File: config.mk
export PLATFORM = asap7
export DESIGN_NAME = alu_mul_sequencer
export DESIGN_NICKNAME = d
export VERILOG_FILES = /design/src/rtl/alu_ctrl_pkg.sv /design/src/rtl/alu_mul_sequencer_iter_mul_dp.sv /design/src/rtl/alu_mul_sequencer.sv
export SDC_FILE = /design/constraint.sdc
export NUM_CORES = 1
export LEC_CHECK = 0
export ABC_AREA = 0
export BUFFER_PORTS_ARGS = -buffer_cell BUFx2_ASAP7_75t_R
export CORE_AREA = 0.8 0.8 28.8 15.1
export CORNER = BC
export CTS_BUF_LIST = BUFx8_ASAP7_75t_R
export DETAILED_ROUTE_END_ITERATION = 12
export DIE_AREA = 0 0 29.6 15.9
export HOLD_SLACK_MARGIN = 10.0
export PLACE_DENSITY_LB_ADDON = 0.25
export SLEW_MARGIN = 25
export SYNTH_ARGS = -nofsm -noshare
export SYNTH_HDL_FRONTEND = slang
export SYNTH_SLANG_ARGS = --single-unit
export TNS_END_PERCENT = 1
File: constraint.sdc
# times in ps, capacitances in fF
create_clock -name clk_i -period 660 [get_ports clk_i]
set_input_delay 132 -clock clk_i [delete_from_list [all_inputs] [get_ports clk_i]]
set_output_delay 132 -clock clk_i [all_outputs]
set_load 1 [all_outputs]
File: src/rtl/alu_ctrl_pkg.sv
// Shared definitions for the EX-stage ALU issue/sequencing logic:
// op codes, sequencer state encoding and the default datapath width.
package alu_ctrl_pkg;

   localparam int DATA_WIDTH_DEF = 32;

   localparam logic [2:0] OP_AND = 3'b001;
   localparam logic [2:0] OP_OR  = 3'b010;
   localparam logic [2:0] OP_ADD = 3'b011;
   localparam logic [2:0] OP_SUB = 3'b100;
   localparam logic [2:0] OP_MUL = 3'b101;

   typedef enum logic [1:0] {
      IDLE = 2'd0,
      RUN  = 2'd1,
      DONE = 2'd2
   } seq_state_t;

endpackage

File: src/rtl/alu_mul_sequencer_iter_mul_dp.sv
// Radix-2 shift-add multiply datapath: one partial-product accumulation
// per step; acc_next_o exposes the accumulator value after the current step.
module iter_mul_dp
   import alu_ctrl_pkg::*;
#(
   parameter int DATA_WIDTH = DATA_WIDTH_DEF
) (
   input  logic                  clk_i,
   input  logic                  rst_i,
   input  logic                  load_i,
   input  logic                  step_i,
   input  logic                  clear_i,
   input  logic [DATA_WIDTH-1:0] mcand_i,
   input  logic [DATA_WIDTH-1:0] mplier_i,
   output logic [DATA_WIDTH-1:0] acc_next_o
);

   logic [DATA_WIDTH-1:0] acc;
   logic [DATA_WIDTH-1:0] mcand;
   logic [DATA_WIDTH-1:0] mplier;

   // Low-half product only, so two's-complement operands need no correction.
   always_comb begin
      acc_next_o = acc;
      if (mplier[0])
         acc_next_o = acc + mcand;
   end

   always_ff @(posedge clk_i or posedge rst_i) begin
      if (rst_i) begin
         acc    <= '0;
         mcand  <= '0;
         mplier <= '0;
      end else if (clear_i) begin
         acc    <= '0;
         mcand  <= '0;
         mplier <= '0;
      end else if (load_i) begin
         acc    <= '0;
         mcand  <= mcand_i;
         mplier <= mplier_i;
      end else if (step_i) begin
         acc    <= acc_next_o;
         mcand  <= mcand << 1;
         mplier <= mplier >> 1;
      end
   end

endmodule

File: src/rtl/alu_mul_sequencer.sv
// EX-stage ALU issue controller: single-cycle logic/arith ops plus an
// iterative multiply that stalls the upstream pipeline while it runs.
module alu_mul_sequencer
   import alu_ctrl_pkg::*;
#(
   parameter int DATA_WIDTH = DATA_WIDTH_DEF
) (
   input  logic                  clk_i,
   input  logic                  rst_i,
   input  logic                  valid_i,
   input  logic [2:0]            ALUCtrl_i,
   input  logic [DATA_WIDTH-1:0] data1_i,
   input  logic [DATA_WIDTH-1:0] data2_i,
   input  logic                  flush_i,
   output logic                  stall_o,
   output logic                  busy_o,
   output logic [DATA_WIDTH-1:0] result_o,
   output logic                  result_valid_o
);

   localparam int CW = (DATA_WIDTH > 1) ? $clog2(DATA_WIDTH) : 1;
   localparam logic [CW-1:0] LAST_COUNT = CW'(DATA_WIDTH - 1);

   seq_state_t            state;
   seq_state_t            state_next;
   logic [CW-1:0]         count;
   logic [CW-1:0]         count_next;
   logic [DATA_WIDTH-1:0] single_res;
   logic [DATA_WIDTH-1:0] acc_next;
   logic                  issue_req;
   logic                  mul_req;
   logic                  single_issue;
   logic                  mul_issue;
   logic                  last_step;
   logic                  dp_load;
   logic                  dp_step;
   logic                  dp_clear;

   assign issue_req    = (state == IDLE) && valid_i;
   assign mul_req      = issue_req && (ALUCtrl_i == OP_MUL);
   assign single_issue = issue_req && (ALUCtrl_i != OP_MUL) && !flush_i;
   assign mul_issue    = mul_req && !flush_i;
   assign last_step    = (state == RUN) && (count == LAST_COUNT);

   assign busy_o  = (state != IDLE);
   assign stall_o = !rst_i && (mul_issue || (state == RUN));

   always_comb begin
      single_res = '0;
      case (ALUCtrl_i)
         OP_AND:  single_res = data1_i & data2_i;
         OP_OR:   single_res = data1_i | data2_i;
         OP_ADD:  single_res = data1_i + data2_i;
         OP_SUB:  single_res = data1_i - data2_i;
         default: single_res = '0;
      endcase
   end

   always_comb begin
      state_next = state;
      count_next = count;
      dp_load    = 1'b0;
      dp_step    = 1'b0;
      dp_clear   = 1'b0;
      if (flush_i) begin
         state_next = IDLE;
         count_next = '0;
         dp_clear   = 1'b1;
      end else begin
         case (state)
            IDLE: begin
               if (mul_issue) begin
                  state_next = RUN;
                  count_next = '0;
                  dp_load    = 1'b1;
               end
            end
            RUN: begin
               dp_step = 1'b1;
               if (last_step) begin
                  state_next = DONE;
                  count_next = '0;
               end else begin
                  count_next = count + 1'b1;
               end
            end
            DONE:    state_next = IDLE;
            default: state_next = IDLE;
         endcase
      end
   end

   always_ff @(posedge clk_i or posedge rst_i) begin
      if (rst_i) begin
         state <= IDLE;
         count <= '0;
      end else begin
         state <= state_next;
         count <= count_next;
      end
   end

   // The multiply's final step lands in result_o on entry to DONE, so the
   // pulse there is the registered flag set at that edge.
   always_ff @(posedge clk_i or posedge rst_i) begin
      if (rst_i) begin
         result_o       <= '0;
         result_valid_o <= 1'b0;
      end else begin
         result_valid_o <= 1'b0;
         if (!flush_i) begin
            if (single_issue) begin
               result_o       <= single_res;
               result_valid_o <= 1'b1;
            end else if (last_step) begin
               result_o       <= acc_next;
               result_valid_o <= 1'b1;
            end
         end
      end
   end

   iter_mul_dp #(
      .DATA_WIDTH(DATA_WIDTH)
   ) u_iter_mul_dp (
      .clk_i      (clk_i),
      .rst_i      (rst_i),
      .load_i     (dp_load),
      .step_i     (dp_step),
      .clear_i    (dp_clear),
      .mcand_i    (data1_i),
      .mplier_i   (data2_i),
      .acc_next_o (acc_next)
   );

endmodule
# After elaboration in Yosys (flattened, before gate mapping)
# Cells that the tools add are included.
# op_classes
n_addsub	4
n_eq_ne	10
n_mux	30
bitwise_logic	3
reduce_logical	18
# op_table
cell	count
32-bit 2-to-1 mux	12
32-bit case mux with 4 select lines	1
32-bit adder	2
32-bit AND	1
32-bit OR	1
32-bit subtractor	1
5-bit 2-to-1 mux	3
5-bit case mux with 2 select lines	1
1-bit 2-to-1 mux	9
3-bit != test (second input constant)	3
1-bit logical AND	7
3-bit by 2-bit equality test with 1-bit output (second input constant)	2
3-bit equality test (second input constant)	2
2-bit 2-to-1 mux	3
2-bit AND reduction	3
3-bit nonzero test	2
5-bit by 1-bit adder with 5-bit output (second input constant)	1
5-bit equality test (second input constant)	1
2-bit case mux with 2 select lines	1
2-bit nonzero test	2
3-bit by 1-bit equality test with 1-bit output (second input constant)	1
2-bit by 1-bit equality test with 1-bit output (second input constant)	1
1-bit logical NOT	2
2-bit logical NOT	1
other kinds (2)	2
# totals
reg_bits	136
in_bits	71
out_inout_bits	35

# Longest topological paths before layout
# Gate-level depths: netlist (run 1).
# depth
ltp_word	9
mapped_depth	17
mapped_depth_nobuf	15

# Hierarchy
# A second synthesis (run 1) with hierarchy kept.
# hier_totals
hier_cells	1834
hier_area_um2	228.702
# by_module_without_submodules
module	instances	cells_each	area_each_um2
iter_mul_dp	1	1013	131.380
alu_mul_sequencer	1	821	97.322

# Least setup slack after synthesis (run 1)
# Ideal clock, no wire load.
# synth_timing
path_type	input -> output
startpoint	input port rst_i
endpoint	output port stall_o
arrival_ps	466.0
required_ps	528.0
setup_slack_ps	62.0
path_stages	2
path_cell_list	INVx1 -> AND2x2
# synth_via
elab_chain_cells	2
# synth_rtl
item	line	rtl
from (decl)	alu_mul_sequencer.sv:9	input logic rst_i,
1-bit logical NOT (no source line)	n/a	
1-bit logical AND	alu_mul_sequencer.sv:46	assign stall_o = !rst_i && (mul_issue || (state == RUN));
to (decl)	alu_mul_sequencer.sv:15	output logic stall_o,
# Every way passes these cells.

# Final worst setup path (run 1)
# layout_timing
startpoint	input port ALUCtrl_i[1]
endpoint	register result_o[22]
# layout_via
elab_chain_cells	5
elab_cells_between_ends	11
cone_classes	5 x eq/ne; 2 x mux; 4 x reduce/logical
# layout_rtl
item	line	rtl
from (decl)	alu_mul_sequencer.sv:11	input logic [2:0] ALUCtrl_i,
3-bit != test	alu_mul_sequencer.sv:41	assign single_issue = issue_req && (ALUCtrl_i != OP_MUL) && !flush_i;
1-bit logical AND (2 in series)	alu_mul_sequencer.sv:41	
2-bit nonzero test (no source line)	n/a	
2-bit AND reduction (no source line)	n/a	
to (signal assigned)	alu_mul_sequencer.sv:113	result_o <= single_res;
to (signal assigned)	alu_mul_sequencer.sv:116	result_o <= acc_next;
to (decl)	alu_mul_sequencer.sv:17	output logic [DATA_WIDTH-1:0] result_o,
# Several ways; a longest one is shown, not always the timed one.
# A chain may end at the register's enable or synchronous reset.

==> results of run 1 <==
-- power by group --
group | internal, uW | switching, uW | total (uW) | leakage [uW]
clock | 132 | 146 | 278 | 0.00367
combinational | 150 | 170 | 321 | 0.111
sequential | 204 | 5.85 | 210 | 0.0139
total | 486 | 322 | 808 | 0.129
-- flip-flops by register name, summed over array words and instances (netlist names) --
register	flops
count	5
result_o	32
result_valid_o	1
state	2
u_iter_mul_dp.acc	32
u_iter_mul_dp.mcand	32
u_iter_mul_dp.mplier	32
-- cell families (layout without fill, tap and decap cells) --
family / count (synthesis) / count (layout)
adder cells (fa/ha/maj): 44 / 44
AO/OA/AOI/OAI: 579 / 579
AND/OR/NAND/NOR: 486 / 486
other: 1 / 136
flip-flops: 136 / 136
buffers and inverters: 290 / 289
XOR/XNOR: 148 / 148
-- cell usage after synthesis (2+ instances only) --
master / count / area (um2)
AO21x1_ASAP7_75t_R: 183 / 16.01
BUFx2_ASAP7_75t_R: 145 / 10.57
INVx1_ASAP7_75t_R: 138 / 6.036
DFFASRHQNx1_ASAP7_75t_R: 136 / 51.55
AND2x2_ASAP7_75t_R: 128 / 11.20
XNOR2x2_ASAP7_75t_R: 77 / 12.35
OAI22x1_ASAP7_75t_R: 76 / 11.08
NAND2x1_ASAP7_75t_R: 69 / 6.036
NOR2x1_ASAP7_75t_R: 69 / 6.036
XOR2x2_ASAP7_75t_R: 67 / 10.75
OA21x2_ASAP7_75t_R: 64 / 6.532
OR2x2_ASAP7_75t_R: 59 / 5.161
AND3x1_ASAP7_75t_R: 46 / 4.024
MAJx2_ASAP7_75t_R: 42 / 5.511
OR3x1_ASAP7_75t_R: 38 / 3.324
AO221x1_ASAP7_75t_R: 36 / 5.249
OAI21x1_ASAP7_75t_R: 35 / 4.082
AO32x1_ASAP7_75t_R: 31 / 3.616
AO22x1_ASAP7_75t_R: 30 / 3.937
OR4x1_ASAP7_75t_R: 30 / 3.062
OA211x2_ASAP7_75t_R: 28 / 3.266
AOI21x1_ASAP7_75t_R: 21 / 2.449
AND4x1_ASAP7_75t_R: 18 / 1.837
AO222x2_ASAP7_75t_R: 16 / 2.799
NAND3x1_ASAP7_75t_R: 12 / 1.925
AOI211x1_ASAP7_75t_R: 11 / 1.925
AO31x2_ASAP7_75t_R: 10 / 2.333
AO211x2_ASAP7_75t_R: 8 / 1.866
OR5x1_ASAP7_75t_R: 8 / 0.9331
AOI22x1_ASAP7_75t_R: 7 / 1.021
OA22x2_ASAP7_75t_R: 7 / 1.021
OA31x2_ASAP7_75t_R: 7 / 1.531
BUFx3_ASAP7_75t_R: 5 / 0.4374
NOR3x1_ASAP7_75t_R: 5 / 0.8019
AND5x1_ASAP7_75t_R: 3 / 0.3499
AOI221x1_ASAP7_75t_R: 3 / 0.6124
XNOR2x1_ASAP7_75t_R: 3 / 0.5249
FAx1_ASAP7_75t_R: 2 / 0.4082
OA33x2_ASAP7_75t_R: 2 / 0.2916
-- final timing paths --
path | start | endpoint
worst max-delay path | ALUCtrl_i[1] | result_o[22]
worst min-delay path | u_iter_mul_dp.mplier[18] | u_iter_mul_dp.mplier[18]
worst max register to register | count[0] | result_o[29]
worst min register to register | u_iter_mul_dp.mplier[18] | u_iter_mul_dp.mplier[18]
max in group asynchronous | rst_i | u_iter_mul_dp.mcand[6]
min in group asynchronous | rst_i | u_iter_mul_dp.mcand[29]
-- through the flow --
stage	cell area (um2)	hold slack, ps
finish	227.0	38.65
global route	227.0	39.08
CTS	226.3	38.61
detailed placement	221.3	38.25
global placement	221.2	38.08
floorplan	219.7	37.22
-- metal layers --
metal  track usage  vias to the layer above  part of all wire
M4         0.04279                      149              0.14
M5         0.02313                        2             0.020
M7               0                        -                 0
M1               -                     6107                 -
M3          0.2745                     1527              0.47
M6               0                        0           0.00072
M2          0.3497                     9544              0.37
-- layout make-up --
cell class,count,area [um2]
inverters,138,6.065
clock inverters,15,2.041
clock buffers,17,2.974
flip-flops and latches,136,51.55
repair buffers,119,9.637
tie cells,136,5.949
multi-input cells,1257,144.9
well taps,131,3.820
fillers,2102,165.7
==> metrics list, run 1 <==
* Status: finished clean
- Counting flops and latches in the post-synthesis netlist gives roughly 140.
- The setup check on the worst reg-to-reg path leaves a slack of between 200 and 250 ps.
* Root cell of the clock tree: BUFx8_ASAP7_75t_R
* Maximum number of pins on one net before global-route repair: between 90 and 100
- After synthesis, the largest family of logic cells by area is compound AO/OA/AOI/OAI gates.
- M2 layer wirelength in the final routing: 2043 um
* Synthesized-area fraction occupied by and/or/nand/nor cells: 0.2097
- Buffers added to address setup during post-CTS repair amount to 0.
* Initial cell density of the core: 0.5444
- Buffers on Ports: about 110
* Final setup slack of the worst path: approximately 160 ps
- Clock Sinks: 136
- The finished layout holds roughly 1.9k standard cells, fillers aside.
* Maximum operating frequency: 2007 MHz
- Resized cells post-CTS: 0
* Post-synth cell types: 48
- The clock period could shrink to 498.2 ps.
- Family with the most delay on the worst path: compound AO/OA/AOI/OAI gates
* Chip width: 29.60 um
- In the finished design, the share of the clock period the worst path needs comes to 0.7549.
* Routed via count: 17.33k
- Worst hold-check path type: reg2reg
- From synthesis to final layout, the design area changed by 6.172%.
* Floorplan row count: 52
- Dividing total power by cell area gives a power density of 3561 nW/um2.
* Final antenna diode count: 0
- Walking the worst path, the cells encountered are BUFx2 > OR2x2 > OA211x2 > NOR2x1 > FAx1 > AND2x2 > AO21x1 > AO211x2 > AO22x1 > OA211x2 > OA211x2 > OA31x2 > OAI21x1 > XOR2x2 > AO222x2 > AO221x1.
- WHS Path Cells: 1
* Ys flop type: DFFASRHQNx1_ASAP7_75t_R
- The worst register-to-register path has a depth of 9.
* Half-perimeter wire length of the detailed placement result: 4105 um
* Cell Count Post-Placement: between 1.5k and 2k
* First DRT Iteration DRCs: 470
- The first detailed-routing pass took 5 iterations.
- Vias per cell: 8.891
* Commonest non-fill, non-tap cells in the layout: AO21x1_ASAP7_75t_R (182), INVx1_ASAP7_75t_R (137), DFFASRHQNx1_ASAP7_75t_R (136), TIEHIx1_ASAP7_75t_R (136), AND2x2_ASAP7_75t_R (128)
- Setup TNS Final: 0 ps
* Critical path fanouts, max: 19
* MaxCap Viol Count: 0
* Core occupancy in the finished layout: 0.5780
* Number of CTS-inserted buffers: 17
- Worst Setup End Kind: flip-flop
- Post-Place Worst Slack: between 100 and 150 ps
- Of the synthesized area, sequential elements account for 0.2412.
- Floorplan die area: 470.6 um2
- M4 routed wirelength: between 700 and 800 um
- CP most frequent cell: OA211x2_ASAP7_75t_R
- The detail route stage leaves a number of antenna-violating nets equal to 0.
- between 100 and 150 I/O pins were placed.
- Power comes to ~810 uW.
- Vertical die dimension: 15.90 um
* Startpoint type of the worst setup path: input port
- After synthesis the cells add up to 213.8 um2.
- Source-to-sink clock delay at the later pin of the worst-skew pair: a little over 50 ps
- Max-Slew Margin vs Limit: 0.2797
- The synthesized-area fraction occupied by ao, oa, aoi and oai cells is 0.3290.
- In the final layout, the share of cells above drive strength 1 is 0.3707.
- Average size of a mapped cell: 0.1270 um2
- Async SR Flop Fraction: 1.000
- Among all stages on the critical path, the largest delay is contributed by OR2x2_ASAP7_75t_R.
- Setup repair after global routing left no endpoint under its margin.
- After clock tree synthesis, the flow added hold-fix buffers numbering 0.
- Across the VDD grid, the largest voltage drop is 0.001716 V.
* Count of final max-slew check failures: 0
- Buffers & Inverters on Critical Path: 1
* YS warnings: 1
* Clock tree from TritonCTS: built
- Cell leakage power: 0.1286 uW
- Data arrival time of the critical path: 532 ps
- The number of hold violations in the final report was 0.
- Leaving out fill and tap cells, the most frequent cell in the layout is AO21x1_ASAP7_75t_R.
- Required time of the worst setup path: 694 ps
- For this run, the total global-route usage over all layers was measured as 0.1416.
- Area share of fa/ha/maj cells after synthesis: 0.02769
- Dividing the detail-routed wire length by the instance count gives 2.843 um.
- After detailed routing, the M3 layer carries 2592 um of wire.
- At the end of the flow, the number of nets in the layout was 1878.
- Post-synthesis xor/xnor area fraction: 0.1113
* Weighted congestion at the end of routability-driven global placement: 0.6034
- First-pass GRT wire length: 8278 um
- The critical path in this run is classified as in2reg.
* Bufs on Longest Clock Path: 2
* # setup viols final: 0
- For the pin with the worst max-slew slack, the measured transition is 230.5 ps.
* Via count of the first global-routing pass: 15.01k
- Total wirelength of the detailed-routed design: 5541 um
* Overall overflow remaining after global route: 0
* Number of cells on the critical path: 16
* Clock transition time at the flip-flop clock pins of the worst setup and hold paths: 15 ps
- The H-tree generated during clock tree synthesis spans 4 levels.
- Number of remaining DRC errors: 0
* Final Skew: 4.726 ps
- Post-Syn Instances: 1684
- On the worst path, the slowest cell contributes a delay of 44 ps.
- The core region is 392.7 um2.
Power figures use the tool's default switching activity.
==> run 2: changes to the inputs <==
- ABC_AREA: 0 -> 1
- CORE_AREA: 0.8 0.8 28.8 15.1 -> 0.8 0.8 28.9 15.1
- DIE_AREA: 0 0 29.6 15.9 -> 0 0 29.7 15.9
- clock period: 660 -> 455 ps (I/O delays scaled with it)
==> metrics list, run 2 <==
* Total power after layout: 1175 uW (+45%)
- The total leakage power was 0.1306 uW (+1.5%).
- Maximum level of the CTS H-tree: 4 (unchanged)
* Average size of a mapped cell: 0.1149 um2 (-9.5%)
- The number of hold buffers added after CTS was 0 (unchanged).
- The design internal power came to 655.9 uW (+35%).
- Share of cells above drive strength 1: 0.2058 (-0.1650)
- Setup TNS Final: 0 ps (unchanged)
- Overall overflow remaining after global route: 0 (unchanged)
- The worst hold slack was 39.36 ps (+0.7152 ps).
- Final-layout fill cell count: 2205 (+4.9%)
- Commonest non-fill, non-tap cells in the layout: INVx1_ASAP7_75t_R (301), NAND2x1_ASAP7_75t_R (212), NOR2x1_ASAP7_75t_R (203), AO21x1_ASAP7_75t_R (203)
- The async set or reset register ratio after synthesis was 1.000 (unchanged).
- Max-Slew Margin vs Limit: 0.4452 (+0.1655)
- The area taken by multi-input logic gates was 143.4 um2 (-1.1%).
- The area growth from synthesis to layout is 8.211%.
- In this run the clock root is driven by a BUFx8_ASAP7_75t_R.
* YS warnings: 1 (unchanged)
* Critical path fanouts, max: 14 (-5)
- The worst setup path is captured at a flip-flop.
- The cell row count is 52 (unchanged).
* Count of final max-slew check failures: 0 (unchanged)
* Bufs on Longest Clock Path: 2 (unchanged)
- The global routing stage identified its most utilized layer as M2.
- P_sw: 519.4 uW (+61%)
- Startpoint type of the worst setup path: input port
- The worst path arrival time was 440 ps (-92 ps).
* M2 usage: 0.3864 (+0.03669)
* Cell taking the most area after synthesis: DFFASRHQNx1_ASAP7_75t_R
* Initial cell density of the core: 0.5459 (+0.001493)
- The DRC violation total after the first TritonRoute iteration is 516 (+9.8%).
* Area of the core region: 394.2 um2 (+0.39%)
- The via total after detailed routing came to 17.77k (+2.5%).
- Antenna Nets Post-Route: 0 (unchanged)
- Post-synth cell types: 40 (-17%)
- The length of the first detailed-routing pass in iterations is 4 (-1).
* Sequential element share of the synthesized area: 0.2396 (-0.001585)
* M4 track utilization from global routing: 0.03926 (-0.003527)
- Number of CTS-inserted buffers: 17 (unchanged)
* MaxCap Viol Count: 0 (unchanged)
- Portion of total power attributed to combinational logic: 0.396 (about the same)
- The final net count came to 2140 (+14%).
* Worst Max-Slew Pin Slew: 177.5 ps (-52.95 ps)
- The number of instances on the worst hold path is 1 (unchanged).
* Floorplan die area: 472.2 um2 (+0.34%)
* Unrepaired setup endpoints after global routing: false
- The clock-pin slew of the registers on the worst-case setup and hold paths is 14 ps (about the same).
* Depth of the most critical reg-to-reg path: 16 (+7)
- Source-to-sink clock delay at the later pin of the worst-skew pair: 52 ps (about the same)
- Resized cells post-CTS: 0 (unchanged)
- The path class of the tightest hold or removal check is reg2reg.
- First-pass GRT wire length: 8385 um (+1.3%)
* Number of remaining DRC errors: 0 (unchanged)
* Top post-synthesis cells by area: DFFASRHQNx1_ASAP7_75t_R (24%), NAND2x1_ASAP7_75t_R (8.6%), AO21x1_ASAP7_75t_R (8.3%), NOR2x1_ASAP7_75t_R (8.3%), AOI21x1_ASAP7_75t_R (6.8%)
- The placed wire-length estimate came to 4516 um (+10%).
* Required time of the worst setup path: 489 ps (-205 ps)
- The setup violation total in the final timing report came to 0 (unchanged).
- Clk network pwr share: 0.342 (-0.002)
- The register area came to 51.55 um2 (unchanged).
- The fraction of M3 tracks used by global routing came to 0.2530 (-0.02153).
- The peak ir drop on the vdd network was 0.002758 V (+61%).
* Post-Syn Instances: 1873 (+11%)
- The final RePlAce weighted congestion came to 0.6568 (+8.8%).
* Most common library cell in the layout ignoring fill and taps: INVx1_ASAP7_75t_R
- The number of hold violations in the final report was 0 (unchanged).
* Netlist area before placement: 215.2 um2 (+0.66%)
- Total wirelength of the detailed-routed design: 5694 um (+2.8%)
* Min Tclk post-route: 405.8 ps
- The non-filler instance count after layout came to 2211 (+13%).
- Ys flop type: DFFASRHQNx1_ASAP7_75t_R
- GRT Resource Usage Total: 0.1433 (+0.001726)
- The detailed-route wire length per cell is 2.575 um (-9.4%).
- The floorplan die height was 15.90 um (unchanged).
- Top cells by instance count after synthesis: INVx1_ASAP7_75t_R (301), NAND2x1_ASAP7_75t_R (212), AO21x1_ASAP7_75t_R (203), NOR2x1_ASAP7_75t_R (203), DFFASRHQNx1_ASAP7_75t_R (136)
- TritonCTS built the clock tree.
- Clock Sinks: 136 (unchanged)
- The critical path is of the in2reg type.
* Net switching share of the total power: 0.4419 (+0.04338)
- The antenna diode instance count is 0 (unchanged).
- Vias per cell: 8.036 (-9.6%)
* Count of pins on the block boundary: 106 (unchanged)
- The via count of the first global-routing pass came to 14.94k (-0.47%).
- The total power per unit cell area is 5047 nW/um2 (+42%).
- The flow ran to the end, and the final reports show no timing, DRC or antenna violations.
* Buffers on Ports: 105 (unchanged)
- The part of the power in registers was 0.262 (+0.003).
- Fraction of post-synthesis cell area in the top cell type by area: 0.2396 (-0.001585)
- The die width came to 29.70 um (+0.34%).
- The setup skew after layout is 5.203 ps (+0.4763 ps).
- The count of buffers added by post-CTS timing repair for setup is 0 (unchanged).
* Part of the cycle the worst path needs: 0.8919
- Number of storage elements in the synthesis netlist: 136 (unchanged)
- Maximum number of pins on one net before global-route repair: 102 (+11%)
- Timing would allow up to ~2500 MHz.
- Cell with the most instances after synthesis: INVx1_ASAP7_75t_R
- Cell Count Post-Placement: 2179 (+14%)
==> run 2: changes by cell type after synthesis, sizes merged, moves of 34 or more <==
cell	before	now
INV	138	307
NAND2	70	227
NOR2	69	215
AOI21	21	125
OAI21	35	120
BUF	152	85
XNOR2	80	15
AND2	128	81
OR2	59	14
OAI22	76	33
AO32	31	73
OR3	38	3
MAJ	42	8
==> run 2: final cells by class <==
cell class / count / share of cell area
sequential: 136 / 0.2214
timing repair buffer: 125 / 0.04113
tap: 131 / 0.01640
clock buffer: 17 / 0.01277
tie: 136 / 0.02554
clock inverter: 15 / 0.008828
multi-input combinational: 1344 / 0.6158
inverter: 307 / 0.05816
==> run 2: per-stage QoR <==
stage                     setup WS (ps)    util  cell area, um2
after floorplan                   64.37       -           221.1
after global placement            13.60  0.5779           227.8
after detailed placement          7.975  0.5779           227.8
after CTS                         58.42  0.5907           232.9
after global routing              38.84  0.5907           232.9
final                             49.19  0.5907           232.9
==> run 2: critical path, cell delays in order <==
cell	delay (ps)
BUFx2_ASAP7_75t_R	20
NOR2x2_ASAP7_75t_R	13
NAND2x2_ASAP7_75t_R	24
INVx2_ASAP7_75t_R	33
AOI21x1_ASAP7_75t_R	40
NOR2x2_ASAP7_75t_R	25
NAND2x1_ASAP7_75t_R	19
NAND2x1_ASAP7_75t_R	13
AOI21x1_ASAP7_75t_R	17
NOR2x1_ASAP7_75t_R	17
NAND2x1_ASAP7_75t_R	14
NOR2x1_ASAP7_75t_R	16
NAND2x1_ASAP7_75t_R	16
NOR2x1_ASAP7_75t_R	12
NOR2x1_ASAP7_75t_R	10
NAND3x1_ASAP7_75t_R	8
AOI21x1_ASAP7_75t_R	14
OAI21x1_ASAP7_75t_R	11
NAND3x1_ASAP7_75t_R	11
==> run 2: power groups by stage <==
stage	clock, uW	sequential [uW]	combinational, uW
finish	402	308	465
global route	414	309	483
CTS	401	308	461
detailed placement	0	315	460
global placement	0	315	459
floorplan	0	314	372
==> run 2: logic make-up after synthesis <==
group	count (synthesis)	share of synthesized area
DFF	136	0.2396
AOI/OAI and AO/OA	630	0.3213
adders and majority gates	10	0.006775
other	1	0.0002033
xor gates and xnor gates	96	0.07161
and+or+nand+nor	608	0.2665
buffers and inverters	392	0.09397
==> run 2: final timing paths <==
path / to / from / slack (ps)
max in group asynchronous: u_iter_mul_dp.mplier[20] / rst_i / 284
hold / removal: result_o[12] / result_o[12] / 39
setup reg to reg: result_o[28] / u_iter_mul_dp.acc[0] / 126
hold reg to reg: result_o[12] / result_o[12] / 39
min in group asynchronous: u_iter_mul_dp.acc[24] / rst_i / 53
setup / recovery: result_o[31] / ALUCtrl_i[1] / 49
==> run 2: per-layer routing <==
metal,vias up,routed length [um]
M2,9576,2152
M6,0,2
M3,1580,2427
M5,4,125
M7,-,0
M1,6451,-
M4,157,986
